<file path="src/rtl/ama_riscv_pkg.sv">
// ama_riscv_pkg: shared types for the unified-memory arbiter and its in-flight ID queue.
package ama_riscv_pkg;
  typedef enum logic {ARB_IMEM = 1'b0, ARB_DMEM = 1'b1} arb_id_t;
  typedef struct packed {
    arb_id_t id;
    logic    discard;
  } arb_qentry_t;
endpackage

</file>
<file path="src/rtl/ama_riscv_arb_idq.sv">
// ama_riscv_arb_idq: ordered queue of in-flight read owners with bulk discard-by-id and empty bypass.
module ama_riscv_arb_idq
  import ama_riscv_pkg::*;
#(
  parameter int DEPTH = 2
) (
  input  logic        clk,
  input  logic        rst,
  input  logic        push,
  input  arb_id_t     push_id,
  input  logic        pop,
  input  logic        flush,
  input  arb_id_t     flush_id,
  output arb_qentry_t head,
  output logic        head_valid,
  output logic        full,
  output logic        empty
);
  localparam int PW = DEPTH > 1 ? $clog2(DEPTH) : 1;
  localparam int CW = $clog2(DEPTH) + 1;
  arb_qentry_t   q [DEPTH];
  logic [PW-1:0] wptr, rptr;
  logic [CW-1:0] count;
  function automatic logic [PW-1:0] nxt(input logic [PW-1:0] p);
    return p == PW'(DEPTH - 1) ? '0 : p + 1'b1;
  endfunction
  assign empty      = count == '0;
  assign full       = count == CW'(DEPTH);
  assign head_valid = !empty || push;
  // A flush also kills the head being popped this cycle; a bypassed push is never flushed.
  always_comb begin
    head         = empty ? arb_qentry_t'{push_id, 1'b0} : q[rptr];
    head.discard = head.discard | (!empty && flush && head.id == flush_id);
  end
  always_ff @(posedge clk or negedge rst) begin
    if (!rst) begin
      wptr  <= '0;
      rptr  <= '0;
      count <= '0;
      for (int i = 0; i < DEPTH; i++) q[i] <= arb_qentry_t'{ARB_IMEM, 1'b0};
    end else begin
      for (int i = 0; i < DEPTH; i++)
        if (flush && q[i].id == flush_id) q[i].discard <= 1'b1;
      if (push) q[wptr] <= arb_qentry_t'{push_id, 1'b0};
      if (push) wptr <= nxt(wptr);
      if (pop) rptr <= nxt(rptr);
      count <= count + CW'(push) - CW'(pop);
    end
  end
endmodule

</file>
<file path="src/rtl/ama_riscv_mem_arb.sv">
// ama_riscv_mem_arb: shares one memory port between fetch and load/store, routing in-order responses.
// Define MEM_ARB_RR_EN for round-robin arbitration; default is fixed DMEM priority.
module ama_riscv_mem_arb
  import ama_riscv_pkg::*;
#(
  parameter int OUTST = 2,
  parameter int AW    = 32
) (
  input  logic          clk,
  input  logic          rst,
  input  logic          imem_req_valid,
  output logic          imem_req_ready,
  input  logic [AW-1:0] imem_req_addr,
  output logic          imem_rsp_valid,
  input  logic          imem_rsp_ready,
  output logic [31:0]   imem_rsp_data,
  input  logic          dmem_req_valid,
  output logic          dmem_req_ready,
  input  logic [AW-1:0] dmem_req_addr,
  input  logic [31:0]   dmem_req_wdata,
  input  logic [3:0]    dmem_req_wmask,
  output logic          dmem_rsp_valid,
  input  logic          dmem_rsp_ready,
  output logic [31:0]   dmem_rsp_data,
  output logic          mem_req_valid,
  input  logic          mem_req_ready,
  output logic [AW-1:0] mem_req_addr,
  output logic [31:0]   mem_req_wdata,
  output logic [3:0]    mem_req_wmask,
  input  logic          mem_rsp_valid,
  output logic          mem_rsp_ready,
  input  logic [31:0]   mem_rsp_data,
  input  logic          flush_imem,
  output logic          err_unexp_rsp
);
  logic        lock, d_wr, i_ok, d_ok, xfer, push, pop, full, empty, head_valid, rsp_live;
  arb_id_t     lock_id, gnt;
  arb_qentry_t head;
`ifdef MEM_ARB_RR_EN
  arb_id_t     last_grant;
`endif
  assign d_wr = |dmem_req_wmask;
  assign i_ok = imem_req_valid && !full;
  assign d_ok = dmem_req_valid && (d_wr || !full);
`ifdef MEM_ARB_RR_EN
  assign gnt = lock ? lock_id :
               (i_ok && d_ok) ? (last_grant == ARB_IMEM ? ARB_DMEM : ARB_IMEM) :
               d_ok ? ARB_DMEM : ARB_IMEM;
`else
  assign gnt = lock ? lock_id : d_ok ? ARB_DMEM : ARB_IMEM;
`endif
  assign mem_req_valid  = rst && (gnt == ARB_DMEM ? d_ok : i_ok);
  assign mem_req_addr   = gnt == ARB_DMEM ? dmem_req_addr : imem_req_addr;
  assign mem_req_wdata  = gnt == ARB_DMEM ? dmem_req_wdata : '0;
  assign mem_req_wmask  = gnt == ARB_DMEM ? dmem_req_wmask : '0;
  assign xfer           = mem_req_valid && mem_req_ready;
  assign imem_req_ready = xfer && gnt == ARB_IMEM;
  assign dmem_req_ready = xfer && gnt == ARB_DMEM;
  assign push           = xfer && (gnt == ARB_IMEM || !d_wr);
  // Discarded heads and orphan responses are always sunk so memory never stalls on them.
  assign mem_rsp_ready  = rst && (!head_valid || head.discard ||
                                  (head.id == ARB_IMEM ? imem_rsp_ready : dmem_rsp_ready));
  assign rsp_live       = rst && mem_rsp_valid && head_valid && !head.discard;
  assign imem_rsp_valid = rsp_live && head.id == ARB_IMEM;
  assign dmem_rsp_valid = rsp_live && head.id == ARB_DMEM;
  assign imem_rsp_data  = mem_rsp_data;
  assign dmem_rsp_data  = mem_rsp_data;
  assign pop            = mem_rsp_valid && mem_rsp_ready && head_valid;
  ama_riscv_arb_idq #(.DEPTH(OUTST)) u_idq (
    .clk       (clk),
    .rst       (rst),
    .push      (push),
    .push_id   (gnt),
    .pop       (pop),
    .flush     (flush_imem),
    .flush_id  (ARB_IMEM),
    .head      (head),
    .head_valid(head_valid),
    .full      (full),
    .empty     (empty)
  );
  always_ff @(posedge clk or negedge rst) begin
    if (!rst) begin
      lock          <= 1'b0;
      lock_id       <= ARB_IMEM;
      err_unexp_rsp <= 1'b0;
    end else begin
      lock          <= mem_req_valid && !mem_req_ready;
      lock_id       <= gnt;
      err_unexp_rsp <= err_unexp_rsp | (mem_rsp_valid && empty && !push);
    end
  end
`ifdef MEM_ARB_RR_EN
  always_ff @(posedge clk or negedge rst) begin
    if (!rst) last_grant <= ARB_IMEM;
    else if (xfer) last_grant <= gnt;
  end
`endif
endmodule

</file>
<file path="config.mk">
export PLATFORM = ihp-sg13g2
export DESIGN_NAME = ama_riscv_mem_arb
export DESIGN_NICKNAME = d
export VERILOG_FILES = /design/src/rtl/ama_riscv_pkg.sv /design/src/rtl/ama_riscv_arb_idq.sv /design/src/rtl/ama_riscv_mem_arb.sv
export SDC_FILE = /design/constraint.sdc
export NUM_CORES = 1
export LEC_CHECK = 0
export ABC_CLOCK_PERIOD_IN_PS = 1700
export BUFFER_PORTS_ARGS = -buffer_cell sg13g2_buf_4
export CAP_MARGIN = 20
export CORE_AREA = 24 24 101 142
export DETAILED_ROUTE_END_ITERATION = 7
export DIE_AREA = 0 0 125 166
export PLACE_DENSITY = 0.82
export SLEW_MARGIN = 15
export SYNTH_ARGS = -nofsm -noshare
export SYNTH_HDL_FRONTEND = slang
export SYNTH_SLANG_ARGS = --single-unit
</file>
<file path="constraint.sdc">
create_clock -name clk -period 1.7 [get_ports clk]
set_clock_uncertainty 0.1 [all_clocks]
set_input_delay 0.34 -clock clk [delete_from_list [all_inputs] [get_ports clk]]
set_output_delay 0.34 -clock clk [all_outputs]
set_load 0.01 [all_outputs]
</file>
==> impl_metrics.tcl, run 1 <==
set metrics [dict create \
    status "complete, but fails checks" \
    violations "negative setup slack" \
    finalHoldViolations 0 \
    ys.flop_type "dfrbpq_1" \
    fin_crit_ps 1790 \
    drtIter0Drc 102 \
    crit_chain "buf_16, or4_1, o21ai_1, o21ai_1, buf_2, buf_8, mux2_1, buf_8" \
    grt_pass1_vias 2066 \
    maxCapViolCount 0 \
    htree_levels 1 \
    synth_cell_types 27 \
    synth_area_per_cell_sq_um 12.2 \
    synth_area_leaders "mux2_1 25%, dfrbpq_1 20%, buf_1 18%" \
    synthCells 223 \
    synthTopCellsByCount "67 x buf_1, 38 x and2_1, 37 x mux2_1" \
    drc_errors 0 \
    numCtsBuffers 3 \
    synth_area_sq_um 2730 \
    synth_compound_area_frac 0.0699 \
    leakage_nw 274 \
    synth_top_area_cell "mux2_1" \
    clk_pin_slew_ps 40 \
    initial_core_util 0.313 \
    diodes 0 \
    setup_slack_ps -93.8 \
    rows 30 \
    synthSimpleGateAreaFrac 0.252 \
    p_int_mw 1.06 \
    dr.pass1.iters 4 \
    grt_max_degree 9 \
    required_ps 1260 \
    dp_hpwl_mm 12.3 \
    powerDensity_nw_per_um2 269 \
    syn_nets 364 \
    hold_class "flip-flop to flip-flop" \
    worstPathArrival_ps 1350 \
    synth_comb_area_leader "simple AND/OR/NAND/NOR gates" \
    place_area_sq_um 5030 \
    die_w_um 125 \
    crit_path_end_kind "output port" \
    taps 0 \
    grt_usage 0.0852 \
    drive_gt1_frac 0.571 \
    antenna_left 0 \
    synth_top_area_frac 0.246 \
    wl_per_cell_um 37.7 \
    cts_root_buffer "buf_4" \
    seqPwrFrac 0.337 \
    clkSinkCount 11 \
    ys_seq_elements 11 \
    syn_to_final_growth_pct 102 \
    grt_antenna_before_repair 0 \
    clkPwrFrac 0.084 \
    yosysSeqAreaShare 0.198 \
    pwr-share-comb 0.579 \
    final_cell_area_sq_um 5500 \
    worst_slew_pin_slew_ps 284 \
    cp.buffers_inverters 4 \
    critPathMaxFanout 7 \
    clk_latency_ps 170 \
    crit_family "buffers and inverters" \
    numPortBuffers 183 \
    fanout_violations 0 \
    tritoncts "built" \
    setup_viol 54 \
    design.core.area_sq_um 8710 \
    slowest_stage "or4_1" \
    drv_slew 0 \
    slew_headroom 0.887 \
    critPathLaunchType "input port" \
    fin_tns_setup_ps -2740 \
    timing_worst_setup_path_type "input port to output port" \
    place_congestion 0.614 \
    synth_xor_area_frac 0.0160 \
    max_stage_delay_ps 240 \
    synth_warnings 1 \
    final_net_count 508 \
    rsz0062_at_grt "yes" \
    die_h_um 166 \
    synth.mux.area_fraction 0.246 \
    ioPinCount 280 \
    synth.most_common_cell "buf_1" \
    cts_hold_buffers 0 \
    clock_path_buffers 2 \
    vias 1876 \
    p_total_mw 1.48 \
    period_share 1.06 \
    wirelength_mm 13.8 \
    grt_pass1_wl_mm 18.3 \
    sw_frac_of_total 0.285 \
    viasPerCell 5.13 \
    peakVddDrop_v 0.00247 \
    switching_power_uw 422 \
    fp.dieArea_sq_um 20800 \
    grt_overflow 0 \
    max_freq_mhz 557 \
]
## cells by family after synthesis
family,count (synthesis)
flops,11
mux,37
buf+inv,79
compound gates,19
xor+xnor,3
simple gates,74
## cell type report
cell class	count	area [sq um]
fill	435	3210
inverter	6	32.7
timing repair buffer	212	3270
sequential	11	539
clock buffer	3	43.5
multi-input combinational	133	1610
clock inverter	1	5.44
## stage by stage
step                      utilization  hold WS (ps)  setup WS, ps  std cells
after floorplan                     -           169           126        223
after global placement          0.577           176         -66.7        357
after detailed placement        0.577           183         -91.1        357
after CTS                       0.606           195         -83.4        365
after global routing            0.631           196          -146        366
final                           0.631           190         -93.8        366
## registers in the layout (all words and copies together), names as in the netlist
register       flops
u_idq.q            4
u_idq.count        2
err_unexp_rsp      1
lock               1
lock_id            1
u_idq.rptr         1
u_idq.wptr         1
## power groups by stage
stage	combinational (mW)	sequential [mW]	clock, mW
after floorplan	0.402	0.498	0
after global placement	0.746	0.497	0
after detailed placement	0.760	0.503	0
after CTS	0.805	0.499	0.125
after global routing	0.915	0.508	0.133
final	0.857	0.499	0.124
## placed cells by master, fill, tap and decap left out, types with 2 or more instances in the layout
| cell type | n |
|---|---|
| a21o_1 | 3 |
| or2_1 | 2 |
| buf_4 | 171 |
| nor2_1 | 8 |
| buf_8 | 24 |
| nor4_1 | 2 |
| dfrbpq_1 | 11 |
| inv_1 | 7 |
| nand2_1 | 5 |
| buf_2 | 3 |
| and2_1 | 37 |
| a22oi_1 | 4 |
| o21ai_1 | 4 |
| a21oi_1 | 7 |
| nand2b_1 | 5 |
| mux2_1 | 36 |
| buf_1 | 14 |
| nor2b_1 | 4 |
| buf_16 | 3 |
| xnor2_1 | 3 |
## per-layer routing
layer   global-route usage  up-vias  wire [um]
Metal1                   -      966          -
Metal2               0.202      834       7220
Metal3               0.128       76       5850
Metal4              0.0208        0        720
Metal5                   0        -          0
## final timing paths
kind                       depth (start not counted)              start                to  slack [ps]
max                                                8  dmem_req_wmask[0]  mem_req_addr[10]         -90
min                                                1      err_unexp_rsp     err_unexp_rsp         190
max reg2reg                                        8               lock    u_idq.count[1]         200
min reg2reg                                        1      err_unexp_rsp     err_unexp_rsp         190
max in group asynchronous                          2                rst    u_idq.count[1]        1000
min in group asynchronous                          2                rst        u_idq.rptr         450
## repair_timing
item / CTS / global route
setup buffers: 4 / 1
resized for setup: 22 / 22
endpoints found under the setup margin: 59 / 71
pin swaps: 7 / 14
cloned: 0 / 0
Note: power is estimated with default switching activity, not from simulation.
==> run 2: changes to the inputs <==
- CORE_AREA: 24 24 101 142 -> 24 24 110 130
- DIE_AREA: 0 0 125 166 -> 0 0 134 154
==> impl_metrics.tcl, run 2 (same netlist as run 1, synthesis figures left out) <==
set metrics [dict create \
    hold_class "input port to flip-flop" \
    powerDensity_nw_per_um2 267 \
    grt_overflow 0 \
    cts_root_buffer "buf_4" \
    grt_pass1_wl_mm 18.2 \
    crit_chain "buf_16, or4_1, o21ai_1, o21ai_1, buf_4, buf_2, mux2_1, buf_4" \
    syn_to_final_growth_pct 99.9 \
    largest_reg_flops 4 \
    wl_metal2_mm 6.90 \
    worst_slew_pin_slew_ps 260 \
    initial_core_util 0.311 \
    layout_commonest_cell "buf_4" \
    route.metal3.wl_mm 5.95 \
    tritoncts "built" \
    grt_usage 0.0859 \
    die_h_um 154 \
    dr.pass1.iters 4 \
    drc_errors 0 \
    grt_antenna_before_repair 0 \
    max_stage_delay_ps 240 \
    wl_metal4_um 606 \
    max_freq_mhz 571 \
    clk_latency_ps 170 \
    dp_hpwl_mm 12.2 \
    htree_levels 1 \
    clkSinkCount 11 \
    critPathMaxFanout 8 \
    critPathLaunchType "input port" \
    drv_slew 0 \
    drive_gt1_frac 0.555 \
    design.core.area_sq_um 8770 \
    wirelength_mm 13.5 \
    maxCapViolCount 0 \
    viasPerCell 5.17 \
    top_regs "u_idq.q x4, u_idq.count x2" \
    diodes 0 \
    fin_crit_ps 1750 \
    timing_worst_setup_path_type "input port to output port" \
    wl_per_cell_um 36.1 \
    grt_pass1_vias 2123 \
    fin_hold_ws_ps 187 \
    rows 27 \
    violations "negative setup slack" \
    fp.dieArea_sq_um 20600 \
    required_ps 1260 \
    rsz0062_at_grt "yes" \
    taps 0 \
    vias 1927 \
    crit_family "buffers and inverters" \
    period_share 1.03 \
    finalHoldViolations 0 \
    slowest_stage "or4_1" \
    final_net_count 515 \
    ioPinCount 280 \
    setup_viol 49 \
    place_ws_ps -85.9 \
    status "complete, but fails checks" \
    place_congestion 0.647 \
    regMostFlops "u_idq.q" \
    numCtsBuffers 3 \
    fanout_violations 0 \
    worstPathArrival_ps 1310 \
    cts_hold_buffers 0 \
    cp.buffers_inverters 4 \
    leakage_nw 274 \
    die_w_um 134 \
    finish.utilization 0.621 \
    clock_path_buffers 2 \
    peakVddDrop_v 0.00243 \
    numPortBuffers 183 \
    layout_common_cells "178 x buf_4, 37 x and2_1, 37 x mux2_1" \
    clk_pin_slew_ps 50 \
    slew_headroom 0.896 \
    grt_max_degree 9 \
    setup_slack_ps -51.7 \
    crit_path_end_kind "output port" \
    antenna_left 0 \
    drtIter0Drc 71 \
]
[run 2: cell types whose count changed in the layout (fill, tap and decap cells not counted), moves of 2 or more]
cell	delta
buf_8	-4
buf_1	+6
buf_4	+7
buf_16	-2
[run 2: layout make-up]
cell class              count  area, sq um
fillers                   473         3320
repair buffers            219         3230
clock buffers               3         43.5
flip-flops and latches     11          539
clock inverters             1         5.44
multi-input cells         133         1600
inverters                   6         32.7
[run 2: worst register-to-register path, delay by kind of cell, from the launching register on]
kind,cells,stage delay [ps]
AND/OR/NAND/NOR,3,510
multiplexers,1,220
AO/OA/AOI/OAI,2,210
flip-flops,1,180
buffers and inverters,1,130
[run 2: layer usage]
metal | GRT usage | vias to the layer above | share of wire
Metal2 | 0.202 | 867 | 0.51
Metal1 | - | 982 | -
Metal3 | 0.135 | 76 | 0.44
Metal5 | 0 | - | 0.000074
Metal4 | 0.0151 | 2 | 0.045
[run 2: path summary, 6_finish.rpt]
| check | cells past startpoint | from | end | slack [ps] |
|---|---|---|---|---|
| setup / recovery | 8 | dmem_req_wmask[1] | mem_req_addr[4] | -50 |
| hold / removal | 2 | mem_req_ready | lock | 190 |
| setup reg to reg | 7 | u_idq.count[0] | u_idq.count[0] | 240 |
| hold reg to reg | 1 | err_unexp_rsp | err_unexp_rsp | 190 |
| max in group asynchronous | 3 | rst | u_idq.rptr | 770 |
| min in group asynchronous | 2 | rst | u_idq.q[2] | 480 |
[run 2: stage by stage]
step	std cells	power, mW	area, sq um	setup TNS [ps]
2_1_floorplan	223	0.900	2730	0
3_3_place_gp	363	1.25	5090	-1760
3_5_place_dp	363	1.27	5090	-2290
4_1_cts	368	1.43	5320	-2380
5_1_grt	373	1.55	5450	-7170
6_report	373	1.45	5450	-1510
[run 2: power breakdown]
group          switching, mW  total, mW  internal, mW
registers             0.0399      0.495         0.455
clock network         0.0596      0.126        0.0667
logic                  0.310      0.831         0.521
total                  0.410       1.45          1.04
[run 2: what timing repair did]
action,CTS,global route
setup endpoints to repair,48,71
setup buffers,1,5
endpoints found under the hold margin,0,0
gates resized for setup,20,12
pin swaps,4,6
